This run uses the IHP SG13G2 PDK with a modified .lib file. The gates' delay, capacitance and power values were changed, so the results differ from those of the original IHP SG13G2. The other PDK files (.lef, .gds, wire RC) are unchanged.

--- src/rtl/rng_byte_buffer_if.sv ---
// Byte-buffer bus between the de-bias stage / UART and rng_byte_buffer.
//   bit_valid, bit_in : de-biased bit stream in
//   tx_ready          : UART idle
//   tx_start, tx_byte : byte hand-off to UART
//   fifo_count        : bytes stored (0..2**ADDR_BITS)
//   overflow          : sticky, byte dropped on full FIFO
//   health_fail       : sticky, repetition-count test tripped
// master = bit source / UART side, slave = rng_byte_buffer.
interface rng_byte_buffer_if #(
  parameter int ADDR_BITS = 4
);
  logic                 bit_valid;
  logic                 bit_in;
  logic                 tx_ready;
  logic                 tx_start;
  logic [7:0]           tx_byte;
  logic [ADDR_BITS:0]   fifo_count;
  logic                 overflow;
  logic                 health_fail;

  modport master (
    output bit_valid, bit_in, tx_ready,
    input  tx_start, tx_byte, fifo_count, overflow, health_fail
  );

  modport slave (
    input  bit_valid, bit_in, tx_ready,
    output tx_start, tx_byte, fifo_count, overflow, health_fail
  );
endinterface

--- src/rtl/rng_byte_buffer.sv ---
// rng_byte_buffer: packs de-biased bits LSB-first into bytes, runs a
// repetition-count health test on the bit stream, buffers bytes in a FIFO
// and hands them to the UART one at a time via the tx_ready handshake.
// Ports:
//   clk   : system clock, rising edge
//   reset : synchronous, active-high, clears all state
//   bus   : rng_byte_buffer_if.slave (bit input, UART hand-off, status)
module rng_byte_buffer #(
  parameter int ADDR_BITS  = 4,
  parameter int RCT_CUTOFF = 32
) (
  input  logic               clk,
  input  logic               reset,
  rng_byte_buffer_if.slave   bus
);
  localparam int                 DEPTH  = 2**ADDR_BITS;
  localparam logic [7:0]         CUTOFF = 8'(RCT_CUTOFF);
  localparam logic [ADDR_BITS:0] FULL   = (ADDR_BITS+1)'(DEPTH);
  localparam logic [ADDR_BITS:0] ONE    = (ADDR_BITS+1)'(1);

  typedef enum logic [1:0] {IDLE, WAIT_BUSY, WAIT_DONE} state_t;

  state_t               state, state_nxt;
  logic [1:0]           busy_cnt, busy_cnt_nxt;
  logic [2:0]           idx;
  logic [7:0]           shreg;
  logic [7:0]           run_len, run_nxt;
  logic                 last_bit;
  logic                 health_fail;
  logic                 overflow;
  logic [ADDR_BITS-1:0] wptr, rptr;
  logic [ADDR_BITS:0]   count;
  logic [7:0]           tx_byte_q;
  logic [7:0]           mem [DEPTH];

  logic       trip, byte_done, push_req, push, pop;
  logic [7:0] byte_new;

  // Repetition count: a fresh run starts at 1, repeats saturate at cutoff.
  always_comb begin
    run_nxt = 8'd1;
    if (run_len != 8'd0 && bus.bit_in == last_bit)
      run_nxt = (run_len == CUTOFF) ? CUTOFF : run_len + 8'd1;
  end

  assign trip      = bus.bit_valid && (run_nxt == CUTOFF);
  assign byte_done = bus.bit_valid && (idx == 3'd7);
  assign byte_new  = {bus.bit_in, shreg[6:0]};
  // A byte completing on the tripping bit is discarded along with the FIFO.
  assign push_req  = byte_done && !health_fail && !trip;
  assign push      = push_req && (count != FULL);

  // Output FSM; pop doubles as tx_start so the head is offered in the same
  // cycle the FSM sees a non-empty FIFO.
  always_comb begin
    state_nxt    = state;
    busy_cnt_nxt = busy_cnt;
    pop          = 1'b0;
    case (state)
      IDLE: begin
        if (count != '0 && bus.tx_ready && !health_fail) begin
          pop          = 1'b1;
          state_nxt    = WAIT_BUSY;
          busy_cnt_nxt = 2'd0;
        end
      end
      WAIT_BUSY: begin
        if (!bus.tx_ready) begin
          state_nxt = WAIT_DONE;
        end else if (busy_cnt == 2'd3) begin
          // UART never went busy: assume it took the byte.
          state_nxt = IDLE;
        end else begin
          busy_cnt_nxt = busy_cnt + 2'd1;
        end
      end
      WAIT_DONE: begin
        if (bus.tx_ready) state_nxt = IDLE;
      end
      default: state_nxt = IDLE;
    endcase
  end

  always_ff @(posedge clk) begin
    if (reset) begin
      state    <= IDLE;
      busy_cnt <= 2'd0;
    end else begin
      state    <= state_nxt;
      busy_cnt <= busy_cnt_nxt;
    end
  end

  // Bit assembly and health test.
  always_ff @(posedge clk) begin
    if (reset) begin
      idx         <= 3'd0;
      shreg       <= 8'd0;
      run_len     <= 8'd0;
      last_bit    <= 1'b0;
      health_fail <= 1'b0;
    end else if (bus.bit_valid) begin
      shreg[idx] <= bus.bit_in;
      idx        <= idx + 3'd1;
      run_len    <= run_nxt;
      last_bit   <= bus.bit_in;
      if (trip) health_fail <= 1'b1;
    end
  end

  // FIFO pointers, occupancy and sticky overflow.
  always_ff @(posedge clk) begin
    if (reset) begin
      wptr      <= '0;
      rptr      <= '0;
      count     <= '0;
      overflow  <= 1'b0;
      tx_byte_q <= 8'd0;
    end else begin
      if (push_req && count == FULL) overflow <= 1'b1;
      if (pop) tx_byte_q <= mem[rptr];
      if (trip) begin
        wptr  <= '0;
        rptr  <= '0;
        count <= '0;
      end else begin
        if (push) wptr <= wptr + 1'b1;
        if (pop)  rptr <= rptr + 1'b1;
        case ({push, pop})
          2'b10:   count <= count + ONE;
          2'b01:   count <= count - ONE;
          default: count <= count;
        endcase
      end
    end
  end

  // Storage needs no reset; occupancy is tracked by the pointers.
  always_ff @(posedge clk) begin
    if (push) mem[wptr] <= byte_new;
  end

  assign bus.tx_start    = pop;
  assign bus.tx_byte     = pop ? mem[rptr] : tx_byte_q;
  assign bus.fifo_count  = count;
  assign bus.overflow    = overflow;
  assign bus.health_fail = health_fail;
endmodule

--- src/flat_wrapper.sv ---
// flat-port wrapper written by rule: the top's interface ports become plain ports
module rng_byte_buffer_flat 
#(
  parameter int ADDR_BITS  = 4,
  parameter int RCT_CUTOFF = 32
)
  (clk, reset, bus_bit_valid, bus_bit_in, bus_tx_ready, bus_tx_start, bus_tx_byte, bus_fifo_count, bus_overflow, bus_health_fail);
  rng_byte_buffer_if #(.ADDR_BITS(ADDR_BITS)) bus_i ();
  input  logic clk;
  input  logic reset;
  input wire logic [$bits(bus_i.bit_valid)-1:0] bus_bit_valid;
  input wire logic [$bits(bus_i.bit_in)-1:0] bus_bit_in;
  input wire logic [$bits(bus_i.tx_ready)-1:0] bus_tx_ready;
  output wire logic [$bits(bus_i.tx_start)-1:0] bus_tx_start;
  output wire logic [$bits(bus_i.tx_byte)-1:0] bus_tx_byte;
  output wire logic [$bits(bus_i.fifo_count)-1:0] bus_fifo_count;
  output wire logic [$bits(bus_i.overflow)-1:0] bus_overflow;
  output wire logic [$bits(bus_i.health_fail)-1:0] bus_health_fail;
  assign bus_i.bit_valid = bus_bit_valid;
  assign bus_i.bit_in = bus_bit_in;
  assign bus_i.tx_ready = bus_tx_ready;
  assign bus_tx_start = bus_i.tx_start;
  assign bus_tx_byte = bus_i.tx_byte;
  assign bus_fifo_count = bus_i.fifo_count;
  assign bus_overflow = bus_i.overflow;
  assign bus_health_fail = bus_i.health_fail;
  rng_byte_buffer #(.ADDR_BITS(ADDR_BITS), .RCT_CUTOFF(RCT_CUTOFF)) u_core (.clk(clk), .reset(reset), .bus(bus_i));
endmodule
--- config.mk ---
export PLATFORM = ihp-sg13g2
export DESIGN_NAME = rng_byte_buffer_flat
export DESIGN_NICKNAME = d
export VERILOG_FILES = /design/src/rtl/rng_byte_buffer_if.sv /design/src/rtl/rng_byte_buffer.sv /design/src/flat_wrapper.sv
export SDC_FILE = /design/constraint.sdc
export NUM_CORES = 1
export LEC_CHECK = 0
export ABC_AREA = 0
export BUFFER_PORTS_ARGS = -buffer_cell sg13g2_buf_4
export CORE_UTILIZATION = 55
export CTS_CLUSTER_DIAMETER = 120
export CTS_CLUSTER_SIZE = 7
export DETAILED_ROUTE_END_ITERATION = 12
export LIB_FILES = /design/modified/sg13g2_stdcell_typ_1p20V_25C.lib
export PLACE_DENSITY = 0.81
export SETUP_SLACK_MARGIN = 0.3
export SLEW_MARGIN = 20
export SYNTH_ARGS = -nofsm -noshare
export SYNTH_HDL_FRONTEND = slang
export SYNTH_SLANG_ARGS = --single-unit
--- constraint.sdc ---
create_clock -name clk -period 3.8 [get_ports clk]
set_input_delay 0.57 -clock clk [delete_from_list [all_inputs] [get_ports clk]]
set_output_delay 0.57 -clock clk [all_outputs]
set_load 0.01 [all_outputs]
--- ihp-sg13g2_excerpts/config.mk ---
# From ihp-sg13g2/config.mk (excerpt)
# A value set with ?= is a default, which the design's own settings replace.
export DONT_USE_CELLS += \
sg13g2_lgcp_1 \
sg13g2_sighold \
sg13g2_slgcp_1 \
sg13g2_dfrbp_2
export IO_PLACER_V ?= Metal2
export IO_PLACER_H ?= Metal3
export CORE_MARGIN ?= 17.5
export PLACE_DENSITY ?= 0.65
export MIN_ROUTING_LAYER    ?= Metal2
export MAX_ROUTING_LAYER    ?= Metal5
--- ihp-sg13g2_excerpts/tech.lef ---
# From ihp-sg13g2/lef/sg13g2_tech.lef (excerpt)
LAYER Metal2
  TYPE ROUTING ;
  DIRECTION VERTICAL ;
  PITCH 0.48 ;
  WIDTH 0.20 ;
END Metal2
LAYER Metal3
  TYPE ROUTING ;
  DIRECTION HORIZONTAL ;
  PITCH 0.42 ;
  WIDTH 0.20 ;
END Metal3
LAYER Metal4
  TYPE ROUTING ;
  DIRECTION VERTICAL ;
  PITCH 0.48 ;
  WIDTH 0.20 ;
END Metal4
LAYER Metal5
  TYPE ROUTING ;
  DIRECTION HORIZONTAL ;
  PITCH 0.42 ;
  WIDTH 0.20 ;
END Metal5
# From ihp-sg13g2/lef/sg13g2_stdcell.lef (excerpt)
SITE CoreSite
  CLASS CORE ;
  SIZE 0.48 BY 3.78 ;
END CoreSite
--- ihp-sg13g2_excerpts/setRC.tcl ---
# From ihp-sg13g2/setRC.tcl (excerpt)
# kohm/um and pF/um, for estimates until the routed wires are extracted.
set_layer_rc -layer Metal2 -resistance 2.53519E-03 -capacitance 1.69121E-04
set_layer_rc -layer Metal3 -resistance 1.54329E-03 -capacitance 1.82832E-04
set_layer_rc -layer Metal4 -resistance 6.31424E-04 -capacitance 1.66454E-04
set_layer_rc -layer Metal5 -resistance 6.84051E-04 -capacitance 8.57431E-05
set_wire_rc -signal -resistance 2.07259E-03 -capacitance 1.73072E-04
set_wire_rc -clock -resistance 2.48603E-03 -capacitance 1.44812E-04
--- ihp-sg13g2_excerpts/modified/cells.lib ---
/* modified .lib: these are not the original PDK's values */
/* An excerpt, not the whole library; the values are the modified ones that the flow read. Cells:
   for some kinds of gate, the type with the most instances after synthesis of the first run. It
   also covers part of the worst setup path after synthesis of the first run. Some of that path's
   arcs have their delay table, with only the index points near the path's slews and loads. Of an
   arc's conditions, only those that set its delay on the path are kept. The other tables are
   samples, cut to their first index points. Everything else is left out. */
/* /design/modified/sg13g2_stdcell_typ_1p20V_25C.lib (modified) */
library (sg13g2_stdcell_typ_1p20V_25C) {
  delay_model : table_lookup;
  capacitive_load_unit (1,pf);
  leakage_power_unit : "1pW";
  time_unit : "1ns";
  voltage_unit : "1V";
  nom_voltage : 1.2;
  power_lut_template (POWER_7x7ds1) {
    variable_1 : input_transition_time;
    variable_2 : total_output_net_capacitance;
  }
  lu_table_template (TIMING_DELAY_7x7ds1) {
    variable_1 : input_net_transition;
    variable_2 : total_output_net_capacitance;
  }
  power_lut_template (passive_POWER_7x1ds1) {
    variable_1 : input_transition_time;
  }
  cell (sg13g2_a21oi_1) {
    area : 9.072;
    cell_leakage_power : 259.863;
    pin (Y) {
      direction : "output";
      function : "!((A1*A2)+B1)";
      timing () {
        related_pin : "A1";
        timing_sense : negative_unate;
        timing_type : combinational;
        cell_rise (TIMING_DELAY_7x7ds1) {
          index_1 ("0.0186, 0.0966");
          index_2 ("0.001, 0.0234");
          values ( \
            "0.0572304, 0.218018", \
            "0.0886303, 0.257618" \
          );
        }
      }
    }
    pin (A1) {
      direction : "input";
      capacitance : 0.002381;
      rise_capacitance : 0.00235888;
      fall_capacitance : 0.00240312;
    }
    pin (A2) {
      direction : "input";
      capacitance : 0.0024091;
      rise_capacitance : 0.0024457;
      fall_capacitance : 0.0023725;
    }
    pin (B1) {
      direction : "input";
      capacitance : 0.00227385;
      rise_capacitance : 0.00232955;
      fall_capacitance : 0.00221815;
    }
  }
  cell (sg13g2_and2_1) {
    area : 9.072;
    cell_leakage_power : 312.375;
    pin (X) {
      direction : "output";
      function : "(A*B)";
      timing () {
        related_pin : "A";
        timing_sense : positive_unate;
        timing_type : combinational;
        cell_rise (TIMING_DELAY_7x7ds1) {
          index_1 ("0.0186, 0.0966");
          index_2 ("0.001, 0.0234");
          values ( \
            "0.0848608, 0.172905", \
            "0.126064, 0.215354" \
          );
        }
      }
    }
    pin (A) {
      direction : "input";
      capacitance : 0.0021866;
      rise_capacitance : 0.00218816;
      fall_capacitance : 0.00218504;
    }
    pin (B) {
      direction : "input";
      capacitance : 0.00218106;
      rise_capacitance : 0.00222697;
      fall_capacitance : 0.00213516;
    }
  }
  cell (sg13g2_buf_1) {
    area : 7.2576;
    cell_leakage_power : 148.928;
    pin (X) {
      direction : "output";
      function : "A";
      timing () {
        related_pin : "A";
        timing_sense : positive_unate;
        timing_type : combinational;
        cell_rise (TIMING_DELAY_7x7ds1) {
          index_1 ("0.0186, 0.0966, 0.174");
          index_2 ("0.001, 0.0234, 0.039, 0.0648");
          values ( \
            "0.0606351, 0.140684, 0.193847, 0.281599", \
            "0.101229, 0.182058, 0.235307, 0.322922", \
            "0.126621, 0.20835, 0.261498, 0.34926" \
          );
        }
      }
    }
    pin (A) {
      direction : "input";
      capacitance : 0.0026029;
      rise_capacitance : 0.00263664;
      fall_capacitance : 0.00256916;
    }
  }
  cell (sg13g2_dfrbpq_1) {
    area : 48.9888;
    cell_leakage_power : 821.931;
    pin (Q) {
      direction : "output";
      function : "IQ";
      timing () {
        related_pin : "CLK";
        timing_sense : non_unate;
        timing_type : rising_edge;
        cell_rise (TIMING_DELAY_7x7ds1) {
          index_1 ("0.0186, 0.0966");
          index_2 ("0.001, 0.0234");
          values ( \
            "0.165691, 0.234849", \
            "0.205516, 0.275284" \
          );
        }
      }
    }
    pin (CLK) {
      direction : "input";
      capacitance : 0.00235423;
      rise_capacitance : 0.00252395;
      fall_capacitance : 0.00215622;
      internal_power () {
        rise_power (passive_POWER_7x1ds1) {
          index_1 ("0.0186, 0.0966");
          values ( \
            "0.00894791, 0.00863501" \
          );
        }
      }
    }
    pin (D) {
      direction : "input";
      capacitance : 0.00120668;
      rise_capacitance : 0.0011981;
      fall_capacitance : 0.00121526;
    }
    pin (RESET_B) {
      direction : "input";
      capacitance : 0.00432366;
      rise_capacitance : 0.0043321;
      fall_capacitance : 0.00431662;
    }
    ff (IQ,IQN) {
      clear : "RESET_B'";
      clocked_on : "CLK";
      next_state : "D";
    }
  }
  cell (sg13g2_inv_1) {
    area : 5.4432;
    cell_leakage_power : 108.996;
    pin (Y) {
      direction : "output";
      function : "!(A)";
      timing () {
        related_pin : "A";
        timing_sense : negative_unate;
        timing_type : combinational;
        cell_rise (TIMING_DELAY_7x7ds1) {
          index_1 ("0.0186, 0.0966");
          index_2 ("0.001, 0.0234");
          values ( \
            "0.0255002, 0.105272", \
            "0.0493934, 0.15795" \
          );
        }
      }
    }
    pin (A) {
      direction : "input";
      capacitance : 0.00243733;
      rise_capacitance : 0.00248132;
      fall_capacitance : 0.00239335;
    }
  }
  cell (sg13g2_mux2_1) {
    area : 18.144;
    cell_leakage_power : 275.9;
    pin (X) {
      direction : "output";
      function : "(!S*A0)+(S*A1)";
      timing () {
        related_pin : "S";
        timing_sense : negative_unate;
        timing_type : combinational;
        when : "(A0 * !A1)";
        cell_fall (TIMING_DELAY_7x7ds1) {
          index_1 ("0.0966, 0.174, 0.3294");
          index_2 ("0.001, 0.0234");
          values ( \
            "0.178872, 0.247517", \
            "0.200997, 0.269519", \
            "0.232733, 0.301354" \
          );
        }
      }
      internal_power () {
        related_pin : "S";
        rise_power (POWER_7x7ds1) {
          index_1 ("0.0186, 0.0966, 0.174");
          index_2 ("0.001, 0.0234, 0.039");
          values ( \
            "0.0114367, 0.0119163, 0.0119509", \
            "0.0113216, 0.0117769, 0.0118505", \
            "0.0112823, 0.0116484, 0.011726" \
          );
        }
      }
    }
    pin (A0) {
      direction : "input";
      capacitance : 0.00322544;
      rise_capacitance : 0.00327469;
      fall_capacitance : 0.00317617;
    }
    pin (A1) {
      direction : "input";
      capacitance : 0.00334615;
      rise_capacitance : 0.0033952;
      fall_capacitance : 0.00329709;
    }
    pin (S) {
      direction : "input";
      capacitance : 0.00585836;
      rise_capacitance : 0.00591204;
      fall_capacitance : 0.00580467;
    }
  }
  cell (sg13g2_nand2_1) {
    area : 7.2576;
    cell_leakage_power : 99.9321;
    pin (Y) {
      direction : "output";
      function : "!(A*B)";
      timing () {
        related_pin : "A";
        timing_sense : negative_unate;
        timing_type : combinational;
        cell_fall (TIMING_DELAY_7x7ds1) {
          index_1 ("0.0186, 0.0966");
          index_2 ("0.001, 0.0234");
          values ( \
            "0.0364807, 0.150212", \
            "0.0640468, 0.200375" \
          );
        }
      }
    }
    pin (A) {
      direction : "input";
      capacitance : 0.0024819;
      rise_capacitance : 0.00251777;
      fall_capacitance : 0.00244603;
    }
    pin (B) {
      direction : "input";
      capacitance : 0.00256118;
      rise_capacitance : 0.00266259;
      fall_capacitance : 0.00245977;
    }
  }
  cell (sg13g2_nor2_1) {
    area : 7.2576;
    cell_leakage_power : 157.555;
    pin (Y) {
      direction : "output";
      function : "!(A+B)";
      timing () {
        related_pin : "A";
        timing_sense : negative_unate;
        timing_type : combinational;
        cell_rise (TIMING_DELAY_7x7ds1) {
          index_1 ("0.0186, 0.0966, 0.174");
          index_2 ("0.001, 0.0234");
          values ( \
            "0.0457232, 0.18848", \
            "0.0715156, 0.222404", \
            "0.0855301, 0.252004" \
          );
        }
      }
      internal_power () {
        related_pin : "B";
        rise_power (POWER_7x7ds1) {
          index_1 ("0.0186, 0.0966, 0.174");
          index_2 ("0.001, 0.0234");
          values ( \
            "0.00150292, 0.00178403", \
            "0.00144679, 0.0016136", \
            "0.00155047, 0.00159872" \
          );
        }
      }
    }
    pin (A) {
      direction : "input";
      capacitance : 0.00231092;
      rise_capacitance : 0.00228926;
      fall_capacitance : 0.00233258;
    }
    pin (B) {
      direction : "input";
      capacitance : 0.00221849;
      rise_capacitance : 0.00227451;
      fall_capacitance : 0.00216246;
    }
  }
  cell (sg13g2_nor2b_1) {
    area : 9.072;
    pin (Y) {
      direction : "output";
      function : "!(A+!B_N)";
      timing () {
        related_pin : "B_N";
        timing_sense : positive_unate;
        timing_type : combinational;
        cell_rise (TIMING_DELAY_7x7ds1) {
          index_1 ("0.0186, 0.0966, 0.174");
          index_2 ("0.001, 0.0234, 0.039");
          values ( \
            "0.0783608, 0.221487, 0.319363", \
            "0.114918, 0.258314, 0.356491", \
            "0.138418, 0.282011, 0.380153" \
          );
        }
      }
    }
    pin (A) {
      direction : "input";
      capacitance : 0.00222184;
      rise_capacitance : 0.00227801;
      fall_capacitance : 0.00216568;
    }
    pin (B_N) {
      direction : "input";
      capacitance : 0.00172211;
      rise_capacitance : 0.00174506;
      fall_capacitance : 0.00169916;
    }
  }
  cell (sg13g2_o21ai_1) {
    area : 9.072;
    cell_leakage_power : 284.94;
    pin (Y) {
      direction : "output";
      function : "!((A1+A2)*B1)";
      timing () {
        related_pin : "A1";
        timing_sense : negative_unate;
        timing_type : combinational;
        cell_rise (TIMING_DELAY_7x7ds1) {
          index_1 ("0.0186, 0.0966, 0.174");
          index_2 ("0.001, 0.0234");
          values ( \
            "0.0888992, 0.297424", \
            "0.126813, 0.340523", \
            "0.151466, 0.377407" \
          );
        }
      }
    }
    pin (A1) {
      direction : "input";
      capacitance : 0.00374242;
      rise_capacitance : 0.00384524;
      fall_capacitance : 0.0036396;
    }
    pin (A2) {
      direction : "input";
      capacitance : 0.00370807;
      rise_capacitance : 0.00391557;
      fall_capacitance : 0.00350056;
    }
    pin (B1) {
      direction : "input";
      capacitance : 0.00356269;
      rise_capacitance : 0.00366258;
      fall_capacitance : 0.0034628;
    }
  }
  cell (sg13g2_or2_1) {
    area : 9.072;
    cell_leakage_power : 129.831;
    pin (X) {
      direction : "output";
      function : "(A+B)";
      timing () {
        related_pin : "A";
        timing_sense : positive_unate;
        timing_type : combinational;
        cell_rise (TIMING_DELAY_7x7ds1) {
          index_1 ("0.0186, 0.0966, 0.174");
          index_2 ("0.001, 0.0234");
          values ( \
            "0.0913141, 0.198192", \
            "0.151519, 0.259245", \
            "0.190345, 0.29948" \
          );
        }
      }
    }
    pin (A) {
      direction : "input";
      capacitance : 0.00224656;
      rise_capacitance : 0.00223796;
      fall_capacitance : 0.00225515;
    }
    pin (B) {
      direction : "input";
      capacitance : 0.00209038;
      rise_capacitance : 0.00213755;
      fall_capacitance : 0.0020432;
    }
  }
  cell (sg13g2_tiehi) {
    area : 7.2576;
    cell_leakage_power : 96.3897;
    pin (L_HI) {
      direction : "output";
      function : "1";
    }
  }
  cell (sg13g2_xnor2_1) {
    area : 14.5152;
    cell_leakage_power : 241.511;
    pin (Y) {
      direction : "output";
      function : "!(A^B)";
      timing () {
        related_pin : "A";
        timing_sense : non_unate;
        timing_type : combinational;
        cell_rise (TIMING_DELAY_7x7ds1) {
          index_1 ("0.0186, 0.0966, 0.174");
          index_2 ("0.001, 0.0234, 0.039");
          values ( \
            "0.0859458, 0.294536, 0.436628", \
            "0.129462, 0.345361, 0.488029", \
            "0.156495, 0.38926, 0.53316" \
          );
        }
      }
    }
    pin (A) {
      direction : "input";
      capacitance : 0.00607153;
      rise_capacitance : 0.00610738;
      fall_capacitance : 0.00603569;
    }
    pin (B) {
      direction : "input";
      capacitance : 0.00549537;
      rise_capacitance : 0.00551838;
      fall_capacitance : 0.00547237;
    }
  }
}
(results with the modified .lib)
# --- Cells and area after synthesis of the first run, for the excerpt's cell types ---
synth_cells_by_type:
  columns: ["cell_type", "n", "total_area_um2"]
  rows:
  - ["dfrbpq_1", 178, 8720.0]
  - ["mux2_1", 149, 2703.5]
  - ["nor2_1", 46, 333.8]
  - ["nand2_1", 25, 181.4]
  - ["nor2b_1", 22, 199.6]
  - ["a21oi_1", 19, 172.4]
  - ["o21ai_1", 17, 154.2]
  - ["buf_1", 17, 123.4]
  - ["inv_1", 11, 59.9]
  - ["xnor2_1", 7, 101.6]
  - ["and2_1", 4, 36.3]
  - ["or2_1", 4, 36.3]
  - ["tiehi", 1, 7.3]
  - ["other types (25)", 156, 2973.7]
  - ["all cells", 656, 15803.3]

# --- Cell delays on the worst setup path before layout of the first run ---
# Ideal clock, no wire load.
synth_launch:
  kind: "input -> output"
  port_arrival_ns: 0.5700
synth_arcs:
  columns: ["cell_type", "pins", "edges", "in_slew_ns", "load_cap_pF", "arc_delay_ns", "out_arrival_ns"]
  rows:
  - ["nor2b_1", "B_N -> Y", "rise -> rise", 0.0000, 0.0052, 0.0964, 0.6664]
  - ["nand2_1", "A -> Y", "rise -> fall", 0.0705, 0.0175, 0.1498, 0.8162]
  - ["nor2_1", "A -> Y", "fall -> rise", 0.1379, 0.0026, 0.0906, 0.9068]
  - ["buf_1", "A -> X", "rise -> rise", 0.0591, 0.0268, 0.1737, 1.0805]
  - ["buf_1", "A -> X", "rise -> rise", 0.1433, 0.0558, 0.3081, 1.3886]
  - ["mux2_1", "S -> X", "rise -> fall", 0.2862, 0.0117, 0.2567, 1.6452]
synth_capture:
  arrival_ns: 1.6452
  t_required_ns: 3.2300
  path_slack_ns: 1.5848

(results with the modified .lib)
==> flow_summary.toml, run 1 <==
[outcome]
outcome = "complete, but fails checks"
failed_checks = "fanout limit"

[synthesis]
synth_sequential_area_ratio_pct = 55.2
post_synth_instance_area_um2 = 15800
post-synth-top-area-cell = "sg13g2_dfrbpq_1"
yosysWarnings = 1
avgSynthCellArea_um2 = 24.1
ys_types = 38
post-synth-top-area-fraction_pct = 55.2
ys_dominant_reg_cell = "sg13g2_dfrbpq_1"
ys_top_cells_by_area = "sg13g2_dfrbpq_1 55%, sg13g2_mux2_1 17%, sg13g2_mux4_1 8.4%"
synth_seq_cells = 178
post_synth_inst_count = 656

[setup_path]
crit_fanout = 8
data_required_time_at_the_worst_endpoint_ps = 3230
cpLargestDelayFamily = "multiplexers"
critical_path.slowest_cell = "sg13g2_buf_1"
worstSetupEndpointType = "primary output"
crit_path_max_incr_delay_ps = 540
critical_path.most_common_cell = "sg13g2_mux2_1"
critical_path_buf_inv_count = 2
cp_cell_sequence = "buf_1, mux4_1, mux2_1, nand2_1, o21ai_1, mux2_1, buf_4"
worst_setup_path_start_kind = "register"
worst_ep_arrival_time_ps = 2350
critPathKind = "register to primary output"

[placement]
portBuffers = 20
globalplace.congestion = 0.514
place_hpwl_um = 18400
placed_area_um2 = 16800

[timing]
max_slew.worst_pin.slew_ps = 793
period_needed_ps = 2920
final-hold-violation-count = 0
fin_skew_ps = 8.43
rsz0062_at_grt = "false"
layout_worst_path_cycle_share_pct = 76.9
max_freq_mhz = 342
pins_over_their_fanout_limit = 1
max-slew-margin-rel_pct = 68.4
drv_slew = 0
setup_viol = 0
setup_total_negative_slack_ps = 0

[clocking]
ctsLongestPathBuffers = 3
cts_setup_buffers = 0
worstSkewPairLatency_ps = 500
clk_pin_slew_worst_paths_ps = 30
hold_buffers = 0
numCtsBuffers = 49
clock_sinks = 178
cts_tree = "done"
cts_resized = 0
cts.root.buffer_cell = "sg13g2_buf_8"
htree_num_levels = 5

[power_and_ir_drop]
total_leakage_power_nw = 1170
worst_ir_drop_vdd_mv = 4.01
p_per_area_nw_per_um2 = 212
finalPower_w = 0.00390

[grt]
grt_usage_pct = 8.29
grt-ovfl-total = 0
maximum_number_of_pins_on_one_net_before_global_route_repair = 17
antenna_violations_before_repair = 0
number_of_global_route_vias_before_repair = 5635
grt_first_pass_wirelength_um = 39400

[detailed_routing]
route.vias.total = 5221
route.antenna.remaining_nets = 0
dr.first_iter.drc_count = 222
firstDrtPassIters = 4
routed_via_density = 5.83
totalWireLength_um = 24900
drc = 0
avgRoutedWirePerCell_um = 27.8

[layout]
filler_cell_count = 1222
drive_gt1_share_pct = 9.26
postLayoutCoreUtil_pct = 65.4
layout.cells.most_common_list = "178 x sg13g2_dfrbpq_1, 178 x sg13g2_tiehi, 149 x sg13g2_mux2_1, 46 x sg13g2_nor2_1, 42 x sg13g2_buf_1"
post-route-cell-area_um2 = 18400
layout-area-overhead-vs-synth_pct = 16.4
num_antenna_cells = 0
num-nets-final = 889

[die]
initial_core_util_pct = 56.2
i_o_pin_count = 21
placeableCoreArea_um2 = 28100
die_width_um = 205
rows = 44
taps_inserted = 0
fp.dieH_um = 205
floorplan.die_area_um2 = 41800

[run]
drv.max_cap_violation_count = 0

[min_path]
timing.hold.worst.class = "input port to register"
-- cells by family (layout without fill, tap and decap cells) --
kind of cell           Yosys count  in the layout  share of synthesized area (%)
AO/OA/AOI/OAI                   46             46                           2.87
XOR/XNOR                        13             13                           1.19
buffers and inverters           75            138                           6.00
flip-flops                     178            178                           55.2
multiplexers                   185            185                           25.7
other                            1            178                         0.0459
AND/OR/NAND/NOR                158            158                           9.04
-- per-stage QoR --
stage	hold slack (ps)	setup slack [ps]	std cells
after global routing	198	706	896
after CTS	210	822	896
final	235	876	896
after floorplan	281	1580	833
after detailed placement	319	850	833
after global placement	292	975	833
-- power by group --
part | internal (W) | total, W | switching (W)
Clock | 0.000903 | 0.00149 | 0.000590
Combinational | 0.000145 | 0.000290 | 0.000145
Sequential | 0.00209 | 0.00211 | 0.0000273
-- per-layer routing --
metal   up-vias  wire length (µm)  global-route usage, %
Metal5        -                 0                      0
Metal4        0               522                  0.234
Metal3       92             10400                   12.3
Metal2     2337             14000                   21.6
Metal1     2792                 -                      -
-- final cells by class --
cell class	instances	area, µm²	share of cell area, %
clock buffer	49	1500	8.18
multi-input combinational	402	6130	33.3
tie	178	1290	7.02
timing repair buffer	63	604	3.29
clock inverter	14	76.2	0.414
sequential	178	8720	47.4
inverter	12	67.1	0.365
-- flip-flops by register name, indices dropped and copies added, names as in the netlist, named ones only --
name	cells
u_core.rptr	4
u_core.bus.fifo_count	5
u_core.idx	3
u_core.mem	128
u_core.tx_byte_q	8
u_core.wptr	4
u_core.state	2
u_core.last_bit	1
u_core.shreg	7
u_core.bus.overflow	1
u_core.busy_cnt	2
u_core.bus.health_fail	1
u_core.run_len	8
-- path summary, 6_finish.rpt --
path                                    startpoint  cells past startpoint                 end  slack [ps]
worst min-delay path                  bus_tx_ready                      2     u_core.state[1]         230
worst max-delay path                      register                      7      bus_tx_byte[6]         880
worst min register to register  u_core.busy_cnt[1]                      2  u_core.busy_cnt[1]         330
worst max register to register   u_core.run_len[0]                      7    u_core.mem[1][3]        1280
-- cells in the mapped netlist, types with 2 or more instances --
| cell | instances |
|---|---|
| sg13g2_nand2b_1 | 6 |
| sg13g2_xor2_1 | 6 |
| sg13g2_xnor2_1 | 7 |
| sg13g2_dlygate4sd2_1 | 7 |
| sg13g2_mux4_1 | 35 |
| sg13g2_a21oi_1 | 19 |
| sg13g2_mux2_1 | 149 |
| sg13g2_a21o_1 | 4 |
| sg13g2_inv_1 | 11 |
| sg13g2_or2_1 | 4 |
| sg13g2_nand2_1 | 25 |
| sg13g2_buf_8 | 16 |
| sg13g2_nor2b_1 | 22 |
| sg13g2_or4_1 | 3 |
| sg13g2_or2_2 | 2 |
| sg13g2_nor2_1 | 46 |
| sg13g2_nor2_2 | 3 |
| sg13g2_nor4_1 | 4 |
| sg13g2_nand3b_1 | 6 |
| sg13g2_a22oi_1 | 3 |
| sg13g2_nand4_1 | 4 |
| sg13g2_buf_1 | 17 |
| sg13g2_buf_4 | 13 |
| sg13g2_nor3_2 | 2 |
| sg13g2_nor4_2 | 3 |
| sg13g2_and2_1 | 4 |
| sg13g2_nand3_1 | 8 |
| sg13g2_nor3_1 | 13 |
| sg13g2_buf_2 | 10 |
| sg13g2_a221oi_1 | 3 |
| sg13g2_o21ai_1 | 17 |
| sg13g2_dfrbpq_1 | 178 |
Power figures use the tool's default switching activity.
==> run 2, diff against run 1 <==
==> constraint.sdc (replaced) <==
create_clock -name clk -period 3.1 [get_ports clk]
set_input_delay 0.465 -clock clk [delete_from_list [all_inputs] [get_ports clk]]
set_output_delay 0.465 -clock clk [all_outputs]
set_load 0.01 [all_outputs]
(results with the modified .lib)
==> flow_summary.toml, run 2 (synthesis results as in run 1) <==
[setup_path]
crit_fanout = 6
critPathKind = "register to primary output"
worst_setup_path_start_kind = "register"
worstSetupEndpointType = "primary output"
data_required_time_at_the_worst_endpoint_ps = 2630
worst_ep_arrival_time_ps = 2120
r2r_slack_ps = 530

[die]
rows = 44
fp.dieH_um = 205
floorplan.die_area_um2 = 41800
die_width_um = 205
initial_core_util_pct = 56.2
placeableCoreArea_um2 = 28100
i_o_pin_count = 21
taps_inserted = 0

[detailed_routing]
metal2Wirelength_um = 14600
drc = 0
dr.first_iter.drc_count = 327
wl_metal4_um = 686
totalWireLength_um = 26000
avgRoutedWirePerCell_um = 28.9
metal3_wirelength_um = 10700
firstDrtPassIters = 5
route.vias.total = 5423
routed_via_density = 6.03
route.antenna.remaining_nets = 0

[power_and_ir_drop]
finalPower_w = 0.00480
p_per_area_nw_per_um2 = 260
total_leakage_power_nw = 1160
worst_ir_drop_vdd_mv = 2.40

[clocking]
ctsLongestPathBuffers = 3
cts_resized = 0
hold_buffers = 0
clock_sinks = 178
cts_setup_buffers = 0
clk_pin_slew_worst_paths_ps = 30
htree_num_levels = 5
cts_tree = "done"
worstSkewPairLatency_ps = 500
cts.root.buffer_cell = "sg13g2_buf_8"
numCtsBuffers = 49

[layout]
post-route-cell-area_um2 = 18400
register_ranked_first_by_flip_flop_count = "u_core.mem"
drive_gt1_share_pct = 9.79
num_antenna_cells = 0
largest_reg_flops = 128
num-nets-final = 892
mostFrequentLayoutCell = "sg13g2_tiehi"
top_regs = "u_core.mem x128, u_core.run_len x8, u_core.tx_byte_q x8"
layout.cells.most_common_list = "178 x sg13g2_tiehi, 177 x sg13g2_dfrbpq_1, 149 x sg13g2_mux2_1, 46 x sg13g2_nor2_1, 41 x sg13g2_buf_1"
postLayoutCoreUtil_pct = 65.6
layout-area-overhead-vs-synth_pct = 16.7

[timing]
period_needed_ps = 2580
max_slew.worst_pin.slew_ps = 916
layout_worst_path_cycle_share_pct = 83.3
max-slew-margin-rel_pct = 63.5
setup_total_negative_slack_ps = 0
final-hold-violation-count = 0
setup_viol = 0
drv_slew = 0
rsz0062_at_grt = "false"
max_freq_mhz = 387
layout_setup_ws_ps = 519
fin_skew_ps = 9.01
pins_over_their_fanout_limit = 1

[grt]
antenna_violations_before_repair = 0
number_of_global_route_vias_before_repair = 5783
grt_usage_pct = 8.62
grt_first_pass_wirelength_um = 41200
maximum_number_of_pins_on_one_net_before_global_route_repair = 17
grt-ovfl-total = 0

[placement]
placed_area_um2 = 16900
globalplace.congestion = 0.509
portBuffers = 20
place_hpwl_um = 18600
detailedPlace.worstSlack_ps = 425

[outcome]
failed_checks = "fanout limit"
outcome = "complete, but fails checks"

[min_path]
timing.hold.worst.class = "input port to register"

[run]
drv.max_cap_violation_count = 0
-- run 2: where the power goes --
part,internal [W],switching (W)
Clock,0.00111,0.000747
Sequential,0.00256,0.0000370
Combinational,0.000179,0.000173
-- run 2: final cells by class --
cell class	count	area (µm²)
clock buffers	49	1500
clock inverters	14	76.2
fillers	1255	9660
inverters	12	67.1
multi-input cells	402	6130
flip-flops and latches	178	8720
tie cells	178	1290
repair buffers	66	650
-- run 2: final timing paths --
path | from | endpoint | cells after the start
max | register | bus_tx_byte[0] | 7
min | bus_tx_ready | u_core.state[1] | 2
max reg2reg | u_core.run_len[1] | u_core.mem[14][3] | 8
min reg2reg | u_core.busy_cnt[1] | u_core.busy_cnt[1] | 2
-- run 2: metal layers --
layer	up-vias	part of all wire, %	GRT usage [%]
Metal4	0	2.6	0.0639
Metal1	2796	-	-
Metal2	2498	56	23.0
Metal5	-	0	0
Metal3	129	41	12.6
-- run 2: worst max-delay path: stages, from the launching register on --
cell	delay, ps
sg13g2_dfrbpq_1	300
sg13g2_buf_1	370
sg13g2_mux4_1	340
sg13g2_mux2_1	130
sg13g2_nand2_1	70
sg13g2_o21ai_1	140
sg13g2_mux2_1	170
sg13g2_buf_4	100
-- run 2: stage by stage --
step | cells | hold WS, ps
floorplan | 833 | 281
detailed placement | 836 | 317
global route | 899 | 90.7
finish | 899 | 131
CTS | 899 | 104
global placement | 836 | 293
==> run 3, diff against run 2 <==
--- a/config.mk
+++ b/config.mk
@@ -12,7 +12,7 @@
 export CTS_CLUSTER_SIZE = 7
 export DETAILED_ROUTE_END_ITERATION = 12
 export LIB_FILES = /design/modified/sg13g2_stdcell_typ_1p20V_25C.lib
-export PLACE_DENSITY = 0.81
+export PLACE_DENSITY = 0.84
 export SETUP_SLACK_MARGIN = 0.3
 export SLEW_MARGIN = 20
 export SYNTH_ARGS = -nofsm -noshare
==> constraint.sdc (replaced) <==
create_clock -name clk -period 2.3 [get_ports clk]
set_input_delay 0.345 -clock clk [delete_from_list [all_inputs] [get_ports clk]]
set_output_delay 0.345 -clock clk [all_outputs]
set_load 0.01 [all_outputs]
(results with the modified .lib)
==> flow_summary.toml, run 3 (synthesis results as in run 1) <==
[outcome]
outcome = "complete, but fails checks"
failed_checks = "fanout limit"

[timing]
drv_slew = 0
setup_viol = 0
layout_setup_ws_ps = 64.1
max-slew-margin-rel_pct = 88.0
fin_worst_hold_slack_ps = 92.5
period_needed_ps = 2240
rsz0062_at_grt = "true"
fin_skew_ps = 9.08
pins_over_their_fanout_limit = 1
max_slew.worst_pin.slew_ps = 300
layout_worst_path_cycle_share_pct = 97.2
final-hold-violation-count = 0
max_freq_mhz = 447

[placement]
globalplace.congestion = 0.507
place_hpwl_um = 17300
portBuffers = 20
detailedPlace.worstSlack_ps = -36.7

[grt]
grt_usage_pct = 8.56
maximum_number_of_pins_on_one_net_before_global_route_repair = 17
antenna_violations_before_repair = 0
grt-ovfl-total = 0
grt_first_pass_wirelength_um = 40900
number_of_global_route_vias_before_repair = 5921

[die]
placeableCoreArea_um2 = 28100
rows = 44
fp.dieH_um = 205
die_width_um = 205
taps_inserted = 0
i_o_pin_count = 21
initial_core_util_pct = 56.2
floorplan.die_area_um2 = 41800

[setup_path]
critical_path.most_common_cell = "sg13g2_buf_4"
critPathKind = "register to primary output"
critical_path_buf_inv_count = 3
crit_path_max_incr_delay_ps = 250
worst_ep_arrival_time_ps = 1890
data_required_time_at_the_worst_endpoint_ps = 1960
reg2reg_from = "u_core.run_len[1]"
worstSetupEndpointType = "primary output"
crit_fanout = 7
critical_path.slowest_cell = "sg13g2_dfrbpq_2"
worst_setup_path_start_kind = "register"
cp_cell_sequence = "buf_16, buf_4, mux4_1, nor2b_1, a21oi_1, o21ai_1, mux2_1, buf_4"
cpLargestDelayFamily = "multiplexers"

[detailed_routing]
avgRoutedWirePerCell_um = 29.2
route.antenna.remaining_nets = 0
route.vias.total = 5720
dr.first_iter.drc_count = 339
firstDrtPassIters = 4
wl_metal4_um = 1430
metal2Wirelength_um = 15300
totalWireLength_um = 28100
metal3_wirelength_um = 11300
drc = 0
top_signal_layer_used = "Metal4"
routed_via_density = 5.96

[power_and_ir_drop]
internal_power_w = 0.00522
power_frac_comb_pct = 8.3
power_frac_clock_pct = 38.4
worst_ir_drop_vdd_mv = 4.57
switching_share_pct = 20.4
total_leakage_power_nw = 1080
finalPower_w = 0.00656
power.share.sequential_pct = 53.4
power_switching_w = 0.00134
p_per_area_nw_per_um2 = 333

[clocking]
ctsLongestPathBuffers = 3
numCtsBuffers = 49
cts.root.buffer_cell = "sg13g2_buf_8"
clock_sinks = 178
cts_tree = "done"
worstSkewPairLatency_ps = 500
clk_pin_slew_worst_paths_ps = 30
htree_num_levels = 5

[layout]
layout.cells.most_common_list = "178 x sg13g2_tiehi, 170 x sg13g2_dfrbpq_1, 148 x sg13g2_mux2_1, 61 x sg13g2_buf_8, 55 x sg13g2_buf_1"
num-nets-final = 953
drive_gt1_share_pct = 17.0
top_regs = "u_core.mem x128, u_core.run_len x8, u_core.tx_byte_q x8"
layout-area-overhead-vs-synth_pct = 24.7
mostFrequentLayoutCell = "sg13g2_tiehi"
register_ranked_first_by_flip_flop_count = "u_core.mem"
largest_reg_flops = 128
num_antenna_cells = 0

[min_path]
hold_path_startpoint = "bus_bit_valid"
timing.hold.worst.class = "input port to register"

[run]
drv.max_cap_violation_count = 0
run 3: cell count changes in the layout (fill, tap and decap cells not counted), sizes merged:
cell / before / now
buf: 115 / 175
dlygate4sd3: 0 / 1
run 3: final cells by class:
type / instances / area (µm²)
inverter: 12 / 67.1
clock inverter: 14 / 76.2
multi-input combinational: 402 / 6230
tie: 178 / 1290
timing repair buffer: 127 / 1800
clock buffer: 49 / 1500
fill: 1142 / 8400
sequential: 178 / 8730
run 3: routing by layer:
metal / up-vias / global-route usage (%)
Metal1: 2922 / -
Metal2: 2612 / 22.0
Metal3: 186 / 13.1
Metal4: 0 / 0.0959
Metal5: - / 0
run 3: final timing paths:
path / cells after the start / slack, ps / endpoint
worst min register to register: 2 / 310 / u_core.busy_cnt[1]
worst min-delay path: 3 / 90 / u_core.last_bit
worst max register to register: 10 / 70 / u_core.mem[6][4]
worst max-delay path: 8 / 60 / bus_tx_byte[1]
run 3: stage by stage:
stage                     area, µm²  TNS (ps)  instances  utilization [%]
final                         19700         0        960             70.1
after global routing          19700      -265        960             70.1
after CTS                     19100         0        935             68.1
after detailed placement      17000      -243        852             60.6
after global placement        17000         0        852             60.6
after floorplan               17100         0        833                -
run 3: worst register-to-register path: cells and delay by family (launching register included):
kind	cells	stage delay, ps
AND/OR/NAND/NOR	4	980
buffers and inverters	4	570
flip-flops	1	210
AO/OA/AOI/OAI	1	190
multiplexers	1	160
run 3: what timing repair did:
action                                  in CTS  in global routing
endpoints found under the hold margin        1                  0
endpoints found under the setup margin     154                154
hold buffers                                 1                  0
pin swaps                                   13                 33
setup buffers                               19                 25
resized for setup                           49                 35
run 3: power by group through the flow:
stage	sequential (W)	clock (W)	combinational [W]
floorplan	0.00351	0	0.000372
global placement	0.00353	0	0.000478
detailed placement	0.00353	0	0.000486
CTS	0.00350	0.00253	0.000502
global route	0.00350	0.00267	0.000589
finish	0.00350	0.00252	0.000542
